[config.mk]
export PLATFORM = ihp-sg13g2
export DESIGN_NAME = rcv_deframer
export DESIGN_NICKNAME = d
export VERILOG_FILES = /design/src/rtl/rcv_pkg.sv /design/src/rtl/rcv_deframer_preamble_det.sv /design/src/rtl/rcv_deframer.sv
export SDC_FILE = /design/constraint.sdc
export NUM_CORES = 1
export LEC_CHECK = 0
export BUFFER_PORTS_ARGS = -buffer_cell sg13g2_buf_2
export CORE_UTILIZATION = 55
export CTS_CLUSTER_SIZE = 6
export DETAILED_ROUTE_END_ITERATION = 6
export GPL_ROUTABILITY_DRIVEN = 0
export PLACE_DENSITY_LB_ADDON = 0.3
export SLEW_MARGIN = 5
export SYNTH_ARGS = -nofsm -noshare
export SYNTH_HDL_FRONTEND = slang
export SYNTH_SLANG_ARGS = --single-unit
[constraint.sdc]
create_clock -name clk -period 1.7 [get_ports clk]
set_input_delay 0.34 -clock clk [delete_from_list [all_inputs] [get_ports clk]]
set_output_delay 0.34 -clock clk [all_outputs]
set_load 0.1 [all_outputs]
[src/rtl/rcv_pkg.sv]
`default_nettype none
// +----------------------------------------------------------------+
// | rcv_pkg: types and constants shared by the receive deframer and |
// | the receive controller.  Rev 1.0                                |
// +----------------------------------------------------------------+
package rcv_pkg;

  typedef enum logic [1:0] {
    HUNT    = 2'd0,
    RECEIVE = 2'd1,
    END     = 2'd2
  } deframe_state_t;

  localparam logic [7:0] SFD_DEFAULT   = 8'hD0;
  localparam logic [7:0] PREAMBLE_BYTE = 8'h55;

  function automatic logic [7:0] sat_inc8(input logic [7:0] v);
    return (v == 8'hFF) ? v : v + 8'd1;
  endfunction

endpackage
`default_nettype wire

[src/rtl/rcv_deframer_preamble_det.sv]
`default_nettype none
// +----------------------------------------------------------------+
// | preamble_det: bit shift register, alternating-run counter and   |
// | SFD compare for the receive deframer.  Rev 1.0                  |
// +----------------------------------------------------------------+
module preamble_det
  import rcv_pkg::*;
#(
  parameter int          MIN_PRE_BITS = 16,
  parameter logic [7:0]  SFD          = SFD_DEFAULT
) (
  input  logic       clk,
  input  logic       rst,
  input  logic       hunt,
  input  logic       bit_in,
  input  logic       bit_strobe,
  input  logic       bit_err,
  input  logic       clear,
  output logic [7:0] shift_next,
  output logic       sfd_hit
);

  logic [7:0]      sr_q, sr_d;
  logic [7:0]      alt_ct_q, alt_ct_d;
  // hist_q[k] holds alt_ct as it was just before the strobe k+1 strobes ago
  logic [6:0][7:0] hist_q, hist_d;

  assign shift_next = {bit_in, sr_q[7:1]};

  always_comb begin
    sr_d     = sr_q;
    alt_ct_d = alt_ct_q;
    hist_d   = hist_q;
    if (clear) begin
      sr_d     = 8'd0;
      alt_ct_d = 8'd0;
      hist_d   = '0;
    end else begin
      if (bit_strobe) begin
        sr_d = shift_next;
      end
      if (hunt) begin
        if (bit_strobe) begin
          hist_d   = {hist_q[5:0], alt_ct_q};
          alt_ct_d = (bit_in != sr_q[7]) ? sat_inc8(alt_ct_q) : 8'd1;
        end
        if (bit_err) begin
          alt_ct_d = 8'd0;
        end
      end
    end
  end

  // hist_q[6] is the run length seen before the first of the eight SFD bits
  assign sfd_hit = hunt && bit_strobe && (shift_next == SFD) &&
                   (int'(hist_q[6]) >= MIN_PRE_BITS);

  always_ff @(posedge clk) begin
    if (rst) begin
      sr_q     <= 8'd0;
      alt_ct_q <= 8'd0;
      hist_q   <= '0;
    end else begin
      sr_q     <= sr_d;
      alt_ct_q <= alt_ct_d;
      hist_q   <= hist_d;
    end
  end

endmodule
`default_nettype wire

[src/rtl/rcv_deframer.sv]
`default_nettype none
// +----------------------------------------------------------------+
// | rcv_deframer: hunts preamble+SFD in the recovered bit stream    |
// | and assembles LSB-first frame bytes.  Rev 1.0                   |
// +----------------------------------------------------------------+
module rcv_deframer
  import rcv_pkg::*;
#(
  parameter int         MIN_PRE_BITS = 16,
  parameter logic [7:0] SFD          = 8'hD0,
  parameter int         IDLE_TIMEOUT = 64,
  parameter int         MAX_BYTES    = 288
) (
  input  logic       clk,
  input  logic       rst,
  input  logic       bit_in,
  input  logic       bit_strobe,
  input  logic       bit_err,
  output logic [7:0] data_rcvr,
  output logic       valid,
  output logic       cardet,
  output logic [8:0] byte_ct,
  output logic       trunc_err,
  output logic [7:0] frame_ct
);

  localparam int IDLE_W = $clog2(IDLE_TIMEOUT + 1) + 1;

  deframe_state_t    state_q, state_d;
  logic [7:0]        data_q, data_d;
  logic              valid_q, valid_d;
  logic              cardet_q, cardet_d;
  logic [8:0]        byte_ct_q, byte_ct_d;
  logic              trunc_q, trunc_d;
  logic [7:0]        frame_ct_q, frame_ct_d;
  logic [2:0]        bit_ct_q, bit_ct_d;
  logic [IDLE_W-1:0] idle_q, idle_d;

  logic       det_clear;
  logic       sfd_hit;
  logic [7:0] shift_next;

  preamble_det #(
    .MIN_PRE_BITS (MIN_PRE_BITS),
    .SFD          (SFD)
  ) u_preamble_det (
    .clk        (clk),
    .rst        (rst),
    .hunt       (state_q == HUNT),
    .bit_in     (bit_in),
    .bit_strobe (bit_strobe),
    .bit_err    (bit_err),
    .clear      (det_clear),
    .shift_next (shift_next),
    .sfd_hit    (sfd_hit)
  );

  always_comb begin
    state_d    = state_q;
    data_d     = data_q;
    valid_d    = 1'b0;
    cardet_d   = cardet_q;
    byte_ct_d  = byte_ct_q;
    trunc_d    = 1'b0;
    frame_ct_d = frame_ct_q;
    bit_ct_d   = bit_ct_q;
    idle_d     = idle_q;
    det_clear  = 1'b0;
    case (state_q)
      HUNT: begin
        if (sfd_hit) begin
          state_d   = RECEIVE;
          cardet_d  = 1'b1;
          byte_ct_d = 9'd0;
          bit_ct_d  = 3'd0;
          idle_d    = '0;
        end
      end
      RECEIVE: begin
        // an error discards any bit strobed alongside it
        if (bit_err) begin
          state_d = END;
        end else begin
          if (bit_strobe) begin
            bit_ct_d = bit_ct_q + 3'd1;
            idle_d   = '0;
            if ((bit_ct_q == 3'd7) && (int'(byte_ct_q) < MAX_BYTES)) begin
              data_d    = shift_next;
              valid_d   = 1'b1;
              byte_ct_d = byte_ct_q + 9'd1;
            end
          end else begin
            idle_d = idle_q + IDLE_W'(1);
          end
          if (idle_q == IDLE_W'(IDLE_TIMEOUT)) begin
            state_d = END;
          end
        end
      end
      END: begin
        state_d   = HUNT;
        cardet_d  = 1'b0;
        trunc_d   = (bit_ct_q != 3'd0);
        det_clear = 1'b1;
        bit_ct_d  = 3'd0;
        idle_d    = '0;
        if (byte_ct_q != 9'd0) begin
          frame_ct_d = frame_ct_q + 8'd1;
        end
      end
      default: begin
        state_d = HUNT;
      end
    endcase
  end

  always_ff @(posedge clk) begin
    if (rst) begin
      state_q    <= HUNT;
      data_q     <= 8'd0;
      valid_q    <= 1'b0;
      cardet_q   <= 1'b0;
      byte_ct_q  <= 9'd0;
      trunc_q    <= 1'b0;
      frame_ct_q <= 8'd0;
      bit_ct_q   <= 3'd0;
      idle_q     <= '0;
    end else begin
      state_q    <= state_d;
      data_q     <= data_d;
      valid_q    <= valid_d;
      cardet_q   <= cardet_d;
      byte_ct_q  <= byte_ct_d;
      trunc_q    <= trunc_d;
      frame_ct_q <= frame_ct_d;
      bit_ct_q   <= bit_ct_d;
      idle_q     <= idle_d;
    end
  end

  assign data_rcvr = data_q;
  assign valid     = valid_q;
  assign cardet    = cardet_q;
  assign byte_ct   = byte_ct_q;
  assign trunc_err = trunc_q;
  assign frame_ct  = frame_ct_q;

endmodule
`default_nettype wire

[ihp-sg13g2_excerpts/config.mk]
# Excerpt of ihp-sg13g2/config.mk
# A value set with ?= is a default, which the design's own settings replace.
export DONT_USE_CELLS += \
sg13g2_lgcp_1 \
sg13g2_sighold \
sg13g2_slgcp_1 \
sg13g2_dfrbp_2
export MIN_ROUTING_LAYER    ?= Metal2
export MAX_ROUTING_LAYER    ?= Metal5
[ihp-sg13g2_excerpts/tech.lef]
# Excerpt of ihp-sg13g2/lef/sg13g2_tech.lef
LAYER Metal2
  TYPE ROUTING ;
  DIRECTION VERTICAL ;
  PITCH 0.48 ;
  WIDTH 0.20 ;
END Metal2
LAYER Metal3
  TYPE ROUTING ;
  DIRECTION HORIZONTAL ;
  PITCH 0.42 ;
  WIDTH 0.20 ;
END Metal3
LAYER Metal4
  TYPE ROUTING ;
  DIRECTION VERTICAL ;
  PITCH 0.48 ;
  WIDTH 0.20 ;
END Metal4
LAYER Metal5
  TYPE ROUTING ;
  DIRECTION HORIZONTAL ;
  PITCH 0.42 ;
  WIDTH 0.20 ;
END Metal5
# Excerpt of ihp-sg13g2/lef/sg13g2_stdcell.lef
SITE CoreSite
  CLASS CORE ;
  SIZE 0.48 BY 3.78 ;
END CoreSite
[ihp-sg13g2_excerpts/setRC.tcl]
# Excerpt of ihp-sg13g2/setRC.tcl
# kohm/um and pF/um, for estimates until the routed wires are extracted.
set_layer_rc -layer Metal2 -resistance 2.53519E-03 -capacitance 1.69121E-04
set_layer_rc -layer Metal3 -resistance 1.54329E-03 -capacitance 1.82832E-04
set_layer_rc -layer Metal4 -resistance 6.31424E-04 -capacitance 1.66454E-04
set_layer_rc -layer Metal5 -resistance 6.84051E-04 -capacitance 8.57431E-05
set_wire_rc -signal -resistance 2.07259E-03 -capacitance 1.73072E-04
set_wire_rc -clock -resistance 2.48603E-03 -capacitance 1.44812E-04
[ihp-sg13g2_excerpts/cells.lib]
/* An excerpt, not the whole library; the values are those that the flow read. Cells: for some kinds
   of gate, the type with the most instances after synthesis of the first run. It also covers part
   of the worst setup path after synthesis of the first run. Some of that path's arcs have their
   delay table, with only the index points near the path's slews and loads. Where several tables fit
   an arc's edges, the slowest sets its delay; tables that set no delay on this path are left out.
   Everything else is left out. */
/* ihp-sg13g2/lib/sg13g2_stdcell_typ_1p20V_25C.lib */
library (sg13g2_stdcell_typ_1p20V_25C) {
  delay_model : table_lookup;
  capacitive_load_unit (1,pf);
  leakage_power_unit : "1pW";
  time_unit : "1ns";
  voltage_unit : "1V";
  nom_temperature : 25;
  nom_voltage : 1.2;
  operating_conditions (sg13g2_stdcell_typ_1p20V_25C) {
    process : 1;
    temperature : 25;
    voltage : 1.2;
  }
  lu_table_template (TIMING_DELAY_7x7ds1) {
    variable_1 : input_net_transition;
    variable_2 : total_output_net_capacitance;
  }
  cell (sg13g2_a21oi_1) {
    area : 9.072;
    cell_leakage_power : 114.477;
    pin (Y) {
      direction : "output";
      function : "!((A1*A2)+B1)";
    }
    pin (A1) {
      direction : "input";
      capacitance : 0.00301392;
      rise_capacitance : 0.00298592;
      fall_capacitance : 0.00304192;
    }
    pin (A2) {
      direction : "input";
      capacitance : 0.00304949;
      rise_capacitance : 0.00309582;
      fall_capacitance : 0.00300316;
    }
    pin (B1) {
      direction : "input";
      capacitance : 0.00287829;
      rise_capacitance : 0.0029488;
      fall_capacitance : 0.00280779;
    }
  }
  cell (sg13g2_buf_1) {
    area : 7.2576;
    pin (X) {
      direction : "output";
      function : "A";
      timing () {
        related_pin : "A";
        timing_sense : positive_unate;
        timing_type : combinational;
        cell_rise (TIMING_DELAY_7x7ds1) {
          index_1 ("0.0186, 0.0966, 0.174");
          index_2 ("0.0234, 0.039, 0.0648");
          values ( \
            "0.115315, 0.158891, 0.230819", \
            "0.149228, 0.192875, 0.26469", \
            "0.170779, 0.214343, 0.286279" \
          );
        }
      }
    }
    pin (A) {
      direction : "input";
      capacitance : 0.00226339;
      rise_capacitance : 0.00229273;
      fall_capacitance : 0.00223405;
    }
  }
  cell (sg13g2_dfrbpq_1) {
    area : 48.9888;
    cell_leakage_power : 510.516;
    pin (Q) {
      direction : "output";
      function : "IQ";
      timing () {
        related_pin : "CLK";
        timing_sense : non_unate;
        timing_type : rising_edge;
        cell_fall (TIMING_DELAY_7x7ds1) {
          index_1 ("0.0186, 0.0966");
          index_2 ("0.108, 0.18, 0.3");
          values ( \
            "0.396453, 0.555453, 0.820278", \
            "0.434144, 0.593605, 0.857955" \
          );
        }
      }
    }
    pin (CLK) {
      direction : "input";
      capacitance : 0.00276968;
      rise_capacitance : 0.00296935;
      fall_capacitance : 0.00253673;
    }
    pin (D) {
      direction : "input";
      capacitance : 0.00141962;
      rise_capacitance : 0.00140953;
      fall_capacitance : 0.00142972;
    }
    pin (RESET_B) {
      direction : "input";
      capacitance : 0.00508666;
      rise_capacitance : 0.00509659;
      fall_capacitance : 0.00507838;
    }
    ff (IQ,IQN) {
      clear : "RESET_B'";
      clocked_on : "CLK";
      next_state : "D";
    }
  }
  cell (sg13g2_nand2_1) {
    area : 7.2576;
    cell_leakage_power : 81.2456;
    pin (Y) {
      direction : "output";
      function : "!(A*B)";
    }
    pin (A) {
      direction : "input";
      capacitance : 0.00288593;
      rise_capacitance : 0.00292764;
      fall_capacitance : 0.00284422;
    }
    pin (B) {
      direction : "input";
      capacitance : 0.00297812;
      rise_capacitance : 0.00309603;
      fall_capacitance : 0.0028602;
    }
  }
  cell (sg13g2_nand2b_1) {
    area : 9.072;
    pin (Y) {
      direction : "output";
      function : "!(!A_N*B)";
      timing () {
        related_pin : "A_N";
        timing_sense : positive_unate;
        timing_type : combinational;
        cell_rise (TIMING_DELAY_7x7ds1) {
          index_1 ("0.0966, 0.174, 0.3294");
          index_2 ("0.001, 0.0234, 0.039");
          values ( \
            "0.0854411, 0.151485, 0.195193", \
            "0.106475, 0.173123, 0.216762", \
            "0.136113, 0.205001, 0.248552" \
          );
        }
      }
    }
    pin (A_N) {
      direction : "input";
      capacitance : 0.00224218;
      rise_capacitance : 0.0022721;
      fall_capacitance : 0.00221226;
    }
    pin (B) {
      direction : "input";
      capacitance : 0.00302537;
      rise_capacitance : 0.00314371;
      fall_capacitance : 0.00290704;
    }
  }
  cell (sg13g2_nand3_1) {
    area : 9.072;
    pin (Y) {
      direction : "output";
      function : "!(A*B*C)";
      timing () {
        related_pin : "B";
        timing_sense : negative_unate;
        timing_type : combinational;
        cell_fall (TIMING_DELAY_7x7ds1) {
          index_1 ("0.0186, 0.0966, 0.174");
          index_2 ("0.001, 0.0234");
          values ( \
            "0.0533148, 0.188643", \
            "0.0793009, 0.223065", \
            "0.0964369, 0.254611" \
          );
        }
      }
    }
    pin (A) {
      direction : "input";
      capacitance : 0.00287977;
      rise_capacitance : 0.00291574;
      fall_capacitance : 0.0028438;
    }
    pin (B) {
      direction : "input";
      capacitance : 0.00300949;
      rise_capacitance : 0.00311491;
      fall_capacitance : 0.00290407;
    }
    pin (C) {
      direction : "input";
      capacitance : 0.00297917;
      rise_capacitance : 0.00310025;
      fall_capacitance : 0.00285809;
    }
  }
  cell (sg13g2_nor2_1) {
    area : 7.2576;
    pin (Y) {
      direction : "output";
      function : "!(A+B)";
      timing () {
        related_pin : "B";
        timing_sense : negative_unate;
        timing_type : combinational;
        cell_rise (TIMING_DELAY_7x7ds1) {
          index_1 ("0.0186, 0.0966, 0.174");
          index_2 ("0.001, 0.0234, 0.039");
          values ( \
            "0.0354437, 0.167884, 0.257977", \
            "0.0583183, 0.203188, 0.293381", \
            "0.0706742, 0.236449, 0.327929" \
          );
        }
      }
    }
    pin (A) {
      direction : "input";
      capacitance : 0.00304068;
      rise_capacitance : 0.00301218;
      fall_capacitance : 0.00306918;
    }
    pin (B) {
      direction : "input";
      capacitance : 0.00291906;
      rise_capacitance : 0.00299277;
      fall_capacitance : 0.00284534;
    }
  }
  cell (sg13g2_xor2_1) {
    area : 14.5152;
    pin (X) {
      direction : "output";
      function : "(A^B)";
      timing () {
        related_pin : "B";
        timing_sense : positive_unate;
        timing_type : combinational;
        when : "!A";
        cell_fall (TIMING_DELAY_7x7ds1) {
          index_1 ("0.0186, 0.0966, 0.174");
          index_2 ("0.001, 0.0234");
          values ( \
            "0.0809645, 0.141876", \
            "0.112178, 0.174534", \
            "0.133433, 0.197358" \
          );
        }
      }
    }
    pin (A) {
      direction : "input";
      capacitance : 0.00574527;
      rise_capacitance : 0.00581365;
      fall_capacitance : 0.00567688;
    }
    pin (B) {
      direction : "input";
      capacitance : 0.00513561;
      rise_capacitance : 0.00521677;
      fall_capacitance : 0.00505445;
    }
  }
}
### Cells and area after synthesis of the first run, for the excerpt's cell types

Cells by type
* dfrbpq_1: count 84, total area 4115.1 um^2
* nand2_1: count 80, total area 580.6 um^2
* a21oi_1: count 64, total area 580.6 um^2
* nor2_1: count 38, total area 275.8 um^2
* nand3_1: count 20, total area 181.4 um^2
* buf_1: count 19, total area 137.9 um^2
* xor2_1: count 13, total area 188.7 um^2
* nand2b_1: count 7, total area 63.5 um^2
* types not in the excerpt (23): count 121, total area 1221.1 um^2
* all cells: count 446, total area 7344.7 um^2

### Cell delays on the worst setup path before layout of the first run

No wires, ideal clock.

* path type: reg2reg
* launch clock arrival: 0.0000 ns

Arcs
* dfrbpq_1: timing arc CLK->Q, edges rise->fall, input transition 0.0000 ns, output load 0.1112 pF, arc delay 0.3945 ns, output arrival 0.3945 ns
* nor3_1: timing arc A->Y, edges fall->rise, input transition 0.3408 ns, output load 0.0052 pF, arc delay 0.1819 ns, output arrival 0.5764 ns
* nand2b_1: timing arc A_N->Y, edges rise->rise, input transition 0.1505 ns, output load 0.0023 pF, arc delay 0.1039 ns, output arrival 0.6803 ns
* buf_1: timing arc A->X, edges rise->rise, input transition 0.0758 ns, output load 0.0270 pF, arc delay 0.1502 ns, output arrival 0.8305 ns
* buf_1: timing arc A->X, edges rise->rise, input transition 0.1183 ns, output load 0.0311 pF, arc delay 0.1767 ns, output arrival 1.0072 ns
* nand3_1: timing arc B->Y, edges rise->fall, input transition 0.1350 ns, output load 0.0050 pF, arc delay 0.1151 ns, output arrival 1.1223 ns
* xor2_1: timing arc B->X, edges fall->fall, input transition 0.0790 ns, output load 0.0028 pF, arc delay 0.1102 ns, output arrival 1.2325 ns
* nor2_1: timing arc B->Y, edges fall->rise, input transition 0.0903 ns, output load 0.0014 pF, arc delay 0.0591 ns, output arrival 1.2916 ns

* data arrival time: 1.2916 ns
* required time: 1.5752 ns
* setup slack: 0.2836 ns

==> results.yml, run 1 <==
timing:
  min_period_over_period: 0.841
  report.final.hold_viol_count: 0
  period_minus_slack_ps: 1430
  drv_fanout: 1
  finalSetupTns_ps: 0
  worst-slew-pin-transition_ps: 335
  rsz_0062_raised_after_global_routing: "no"
  slew_headroom: 0.866
  report.final.setup_viol: 0
  skew_ps: 6.53
  postLayoutSetupSlackWorst_ps: 270
  max_slew_violation_count: 0
  fmax_mhz: 699
global_route:
  grt_antenna_before_repair: 0
  track_usage: 0.0723
  grt_overflow_total: 0
  maximum_number_of_pins_on_one_net_before_global_route_repair: 17
  via_count_of_the_first_global_routing_pass: 3353
  grt_first_pass_wirelength_mm: 19.1
clock_network:
  cts.repair_timing.setup_buffer_count: 0
  ctsHtreeMaxLevel: 4
  clk_transition_reported_paths_ps: 30
  buffer_depth_of_the_longest_clock_path: 2
  clk_latency_ps: 330
  cts_made_buffers: 17
  tritoncts: "done"
  clk_root_buffer_cell: "buf_4"
  cts_repair_resize_count: 0
  cts_hold_repair.buffers: 0
  clock_sink_count: 84
worst_hold_path:
  min-delay-path-class: "input pin to flip-flop"
  min-delay-start: "bit_in"
  hold-path-endpoint: "data_rcvr[7]"
  hold_path_stages: 3
worst_setup_path:
  timing.critical_path.slowest_cell_delay_ps: 320
  top_delay_family_on_crit_path: "simple AND/OR/NAND/NOR gates"
  critical-path-top-cell-by-count: "buf_1"
  critical_path.n_buffers_inverters: 2
  worst-path-max-fanout: 8
  rr_endpoint: "data_rcvr[5]"
  crit_path_start_kind: "flip-flop"
  timing.critical_path.to_type: "flip-flop"
  timing.critical_path.slowest_stage_cell: "nor4_2"
  rrSetupSlack_ps: 270
  cp.arrival_ps: 1620
  worst-setup-path-type: "flip-flop to flip-flop"
  critical_path.reg2reg.startpoint: "state_q[1]"
  critical_path.cell_chain: "nand2b_1 -> nor4_2 -> buf_1 -> buf_1 -> nand3_1 -> a21oi_1"
  r2r_cells: 6
  cp_data_required_time_ps: 1890
finish:
  multi_input_comb_area_um2: 2950
  post_route_cells_drive_above_1_share: 0.0882
  final_cell_area_excluding_filler_cells_um2: 8750
  commonest_cells_after_routing_fill_and_taps_aside: "dfrbpq_1, tiehi, nand2_1"
  fillerInstances: 640
  antenna_cells_inserted: 0
  ff_latch_area_um2: 4120
  areaGrowthSynthToFinish_pct: 19.1
  fin_nets: 596
  filler_free_cell_count_of_the_finished_design: 601
pwr:
  totalPowerFinal_mw: 4.01
  power.ir.vdd_worst_uv: 7090
  power.share.switching: 0.145
  cellInternalPower_mw: 3.43
  p_clk_frac: 0.307
  p_per_area_nw_per_um2: 458
  combPwrFrac: 0.024
  leakage_nw: 308
  share_seq_of_total_power: 0.668
  power_switching_mw: 0.582
route:
  topRoutingLayerUsed: "Metal4"
  viasPerCell: 5.42
  antenna_violating_nets_remaining: 0
  drt-metal2-wl_mm: 6.26
  wl_per_cell_um: 18.6
  postRouteWirelength_mm: 11.2
  metal3_length_mm: 4.71
  drc_marker_count_from_the_first_detailed_route_iteration: 207
  via_count: 3260
  metal4_wirelength_um: 243
  drc_violations_left: 0
  drt_pass1_iterations: 4
floorplanning:
  effective_utilization_at_floorplan: 0.562
  tap_cells: 0
  row_count: 30
  floorplan.die_area_um2: 22700
  chipWidth_um: 151
  floorplan.die.height_um: 151
  design.portCount: 33
  core_region_area_um2: 13100
synthesis:
  seq_area_frac_synth: 0.560
  yosys.cell_types.count: 31
  yosys-top-cells-area: "dfrbpq_1, a21oi_1, nand2_1, nor2_1, o21ai_1"
  synth.yosys.warnings: 1
  synth_seq_cells: 84
  netlist_instances: 446
  synth_largest_type_area_fraction: 0.560
  synth_area_um2: 7340
  synthesis.area_per_instance_um2: 16.5
  post-synth-top-area-cell: "dfrbpq_1"
placed_design:
  place.detailed.hpwl_mm: 8.79
  numPlacedInstances: 572
  placed_instance_area_um2: 8290
  count_of_input_and_output_buffers: 32
  post-place-ws_ps: 170
outcome:
  outcome: "finished, violations left"
  violations: "fanout limit"
job:
  drv_cap: 0
[how the worst max path moves through the flow]
stage,from,end,slack (ps),cells after the start
finish,state_q[1],data_rcvr[5],270,6
global route,u_preamble_det.hist_q[52],idle_q[7],150,7
global placement,bit_in,idle_q[7],180,8
CTS,u_preamble_det.hist_q[52],idle_q[7],270,7
detailed placement,bit_in,idle_q[7],170,8
floorplan,byte_ct[5],byte_ct[7],280,7
[power by group through the flow]
stage	registers [mW]	clock network (mW)	logic, mW
2_1_floorplan	2.71	0	0.0669
3_3_place_gp	2.71	0	0.0912
3_5_place_dp	2.71	0	0.0932
4_1_cts	2.68	1.26	0.0936
5_1_grt	2.68	1.35	0.111
6_report	2.68	1.23	0.0971
[flip-flops by register name (all words and copies together), names as in the netlist]
name and count:
bit_ct_q 3, state_q 2, trunc_err 1, byte_ct 9, frame_ct 8, valid 1, cardet 1, data_rcvr 8
u_preamble_det.sr_q 7, idle_q 8, u_preamble_det.alt_ct_q 8, u_preamble_det.hist_q 28
[cell usage after synthesis]
master / instances
or4_1: 5
buf_1: 19
o21ai_1: 22
a21oi_1: 64
nor2b_1: 11
nor2_2: 1
inv_1: 15
a22oi_1: 1
dfrbpq_1: 84
nand2b_1: 7
buf_8: 1
nor4_2: 1
and4_1: 3
nor4_1: 6
nor3_1: 8
or2_1: 3
xor2_1: 13
or3_1: 6
and2_1: 12
buf_2: 2
nand4_1: 12
buf_4: 1
a221oi_1: 3
nand2_1: 80
nand2_2: 1
nor2_1: 38
xnor2_1: 3
nand3_1: 20
nand3b_1: 2
and3_1: 1
tiehi: 1
[per-stage QoR]
step,hold slack (ps),util
2_1_floorplan,273,-
3_3_place_gp,277,0.635
3_5_place_dp,283,0.635
4_1_cts,202,0.670
5_1_grt,196,0.670
6_report,222,0.670
[per-layer routing]
| metal | vias to the layer above | track usage |
|---|---|---|
| Metal1 | 1797 | - |
| Metal3 | 48 | 0.108 |
| Metal4 | 0 | 0.000611 |
| Metal5 | - | 0 |
| Metal2 | 1415 | 0.190 |
[cell families (layout without fill, tap and decap cells)]
| logic type | count (synthesis) | count (layout) | share of synthesized area |
|---|---|---|---|
| other cells | 1 | 84 | 0.000988 |
| compound gates | 90 | 90 | 0.114 |
| flops | 84 | 84 | 0.560 |
| simple gates | 217 | 217 | 0.256 |
| buf+inv | 38 | 110 | 0.0375 |
| xor+xnor | 16 | 16 | 0.0316 |
[tightest hold or removal path, stage by stage]
cell	delay [ps]
buf_2	80
nand3_1	40
a21oi_1	50
[area by class of cell]
class                           instances  share of cell area
Clock buffer                           17              0.0448
Clock inverter                         12             0.00747
Inverter                               15             0.00933
Multi-Input combinational cell        323               0.337
Sequential cell                        84               0.470
Tie cell                               84              0.0697
Timing Repair Buffer                   66              0.0616
Power figures use the tool's default switching activity.
==> run 2: changes to the inputs <==
--- a/config.mk
+++ b/config.mk
@@ -6,7 +6,7 @@
 export NUM_CORES = 1
 export LEC_CHECK = 0
 export BUFFER_PORTS_ARGS = -buffer_cell sg13g2_buf_2
-export CORE_UTILIZATION = 55
+export CORE_UTILIZATION = 51
 export CTS_CLUSTER_SIZE = 6
 export DETAILED_ROUTE_END_ITERATION = 6
 export GPL_ROUTABILITY_DRIVEN = 0
==> constraint.sdc (replaced) <==
create_clock -name clk -period 1.2 [get_ports clk]
set_input_delay 0.24 -clock clk [delete_from_list [all_inputs] [get_ports clk]]
set_output_delay 0.24 -clock clk [all_outputs]
set_load 0.1 [all_outputs]
==> results.yml, run 2 (same netlist as run 1, synthesis figures left out) <==
outcome:
  outcome: "finished, violations left"
  violations: "fanout limit"
clock_network:
  clock_sink_count: 84
  ctsHtreeMaxLevel: 4
  clk_root_buffer_cell: "buf_4"
  tritoncts: "done"
  clk_latency_ps: 340
  buffer_depth_of_the_longest_clock_path: 2
  clk_transition_reported_paths_ps: 40
  cts_made_buffers: 17
global_route:
  grt_first_pass_wirelength_mm: 20.4
  maximum_number_of_pins_on_one_net_before_global_route_repair: 17
  track_usage: 0.0730
  grt_overflow_total: 0
  grt_antenna_before_repair: 0
  via_count_of_the_first_global_routing_pass: 3487
pwr:
  p_clk_frac: 0.312
  p_per_area_nw_per_um2: 627
  leakage_nw: 345
  share_seq_of_total_power: 0.660
  cellInternalPower_mw: 4.90
  power.share.switching: 0.148
  power.ir.vdd_worst_uv: 12300
  combPwrFrac: 0.028
  power_switching_mw: 0.851
placed_design:
  place.detailed.hpwl_mm: 9.35
  placed_instance_area_um2: 8560
  count_of_input_and_output_buffers: 32
floorplanning:
  design.portCount: 33
  tap_cells: 0
  floorplan.die.height_um: 155
  floorplan.die_area_um2: 24000
  row_count: 31
  chipWidth_um: 155
  effective_utilization_at_floorplan: 0.524
  core_region_area_um2: 14000
worst_setup_path:
  cp_data_required_time_ps: 1400
  worst-path-max-fanout: 4
  timing.critical_path.to_type: "flip-flop"
  cp.arrival_ps: 1330
  worst-setup-path-type: "flip-flop to flip-flop"
  crit_path_start_kind: "flip-flop"
timing:
  slew_headroom: 0.906
  holdWs_ps: 70.4
  skew_ps: 6.68
  drv_fanout: 1
  min_period_over_period: 0.934
  report.final.setup_viol: 0
  report.final.hold_viol_count: 0
  fmax_mhz: 892
  max_slew_violation_count: 0
  worst-slew-pin-transition_ps: 236
  period_minus_slack_ps: 1120
worst_hold_path:
  min-delay-path-class: "input pin to flip-flop"
finish:
  fin_nets: 630
  final_cell_area_excluding_filler_cells_um2: 9180
  post_route_cells_drive_above_1_share: 0.149
  commonest_cells_after_routing_fill_and_taps_aside: "tiehi, nand2_1, a21oi_1"
  multi_input_comb_area_um2: 3000
  areaGrowthSynthToFinish_pct: 24.9
  most_flops_register: "u_preamble_det.hist_q"
  final_common_cell: "tiehi"
  fillerInstances: 714
  antenna_cells_inserted: 0
  ff_latch_area_um2: 4150
  largest_reg_flops: 28
route:
  postRouteWirelength_mm: 12.3
  metal3_length_mm: 4.98
  drc_violations_left: 0
  drc_marker_count_from_the_first_detailed_route_iteration: 195
  antenna_violating_nets_remaining: 0
  metal4_wirelength_um: 237
  viasPerCell: 5.41
  wl_per_cell_um: 19.3
  drt-metal2-wl_mm: 7.10
  via_count: 3450
  drt_pass1_iterations: 4
job:
  drv_cap: 0
==> run 2: what timing repair did <==
item | 4_1_cts | 5_1_grt
setup endpoints to repair | 5 | 36
hold buffers | 0 | 0
pin swaps | 1 | 8
gates resized for setup | 1 | 17
setup buffers | 0 | 9
==> run 2: metrics by stage <==
step           setup TNS (ps)  cells  worst slack (ps)  utilization  power [mW]
6_report                    0    638              78.8        0.655        5.75
4_1_cts                     0    629              5.53        0.646        5.77
5_1_grt                 -11.2    638             -11.2        0.655        5.94
3_3_place_gp             -716    597             -63.5        0.611        3.98
2_1_floorplan               0    529              16.1            -        3.93
3_5_place_dp            -1480    597             -89.1        0.611        3.98
==> run 2: critical path, cell delays in order (launching register included) <==
cell and delay (ps):
dfrbpq_1 210, and4_1 180, nand4_1 130, o21ai_1 180
buf_2 130, o21ai_1 70, a21oi_1 90
==> run 2: final timing paths <==
kind         slack [ps]  cells past startpoint                          to                        from
max reg2reg          80                      6  u_preamble_det.alt_ct_q[4]  u_preamble_det.alt_ct_q[1]
max                  80                      6  u_preamble_det.alt_ct_q[4]  u_preamble_det.alt_ct_q[1]
min reg2reg         300                      2                data_rcvr[1]                data_rcvr[1]
min                  70                      2                 frame_ct[6]                         rst
==> run 2: layout make-up <==
class,instances,share of cell area
clock inverter,12,0.00712
sequential,84,0.453
multi-input combinational,323,0.326
clock buffer,20,0.0451
inverter,15,0.00890
tie,84,0.0664
timing repair buffer,100,0.0933
==> run 2: per-layer routing <==
layer,up-vias,GRT usage,share of wire
Metal4,0,0.000381,0.019
Metal3,41,0.104,0.40
Metal5,-,0,0
Metal2,1539,0.199,0.58
Metal1,1870,-,-
==> run 2: power by group through the flow <==
stage	combinational [mW]	clock [mW]	sequential, mW
after floorplan	0.0948	0	3.84
after global placement	0.142	0	3.84
after detailed placement	0.145	0	3.84
after CTS	0.146	1.83	3.79
after global routing	0.180	1.96	3.79
final	0.160	1.80	3.80
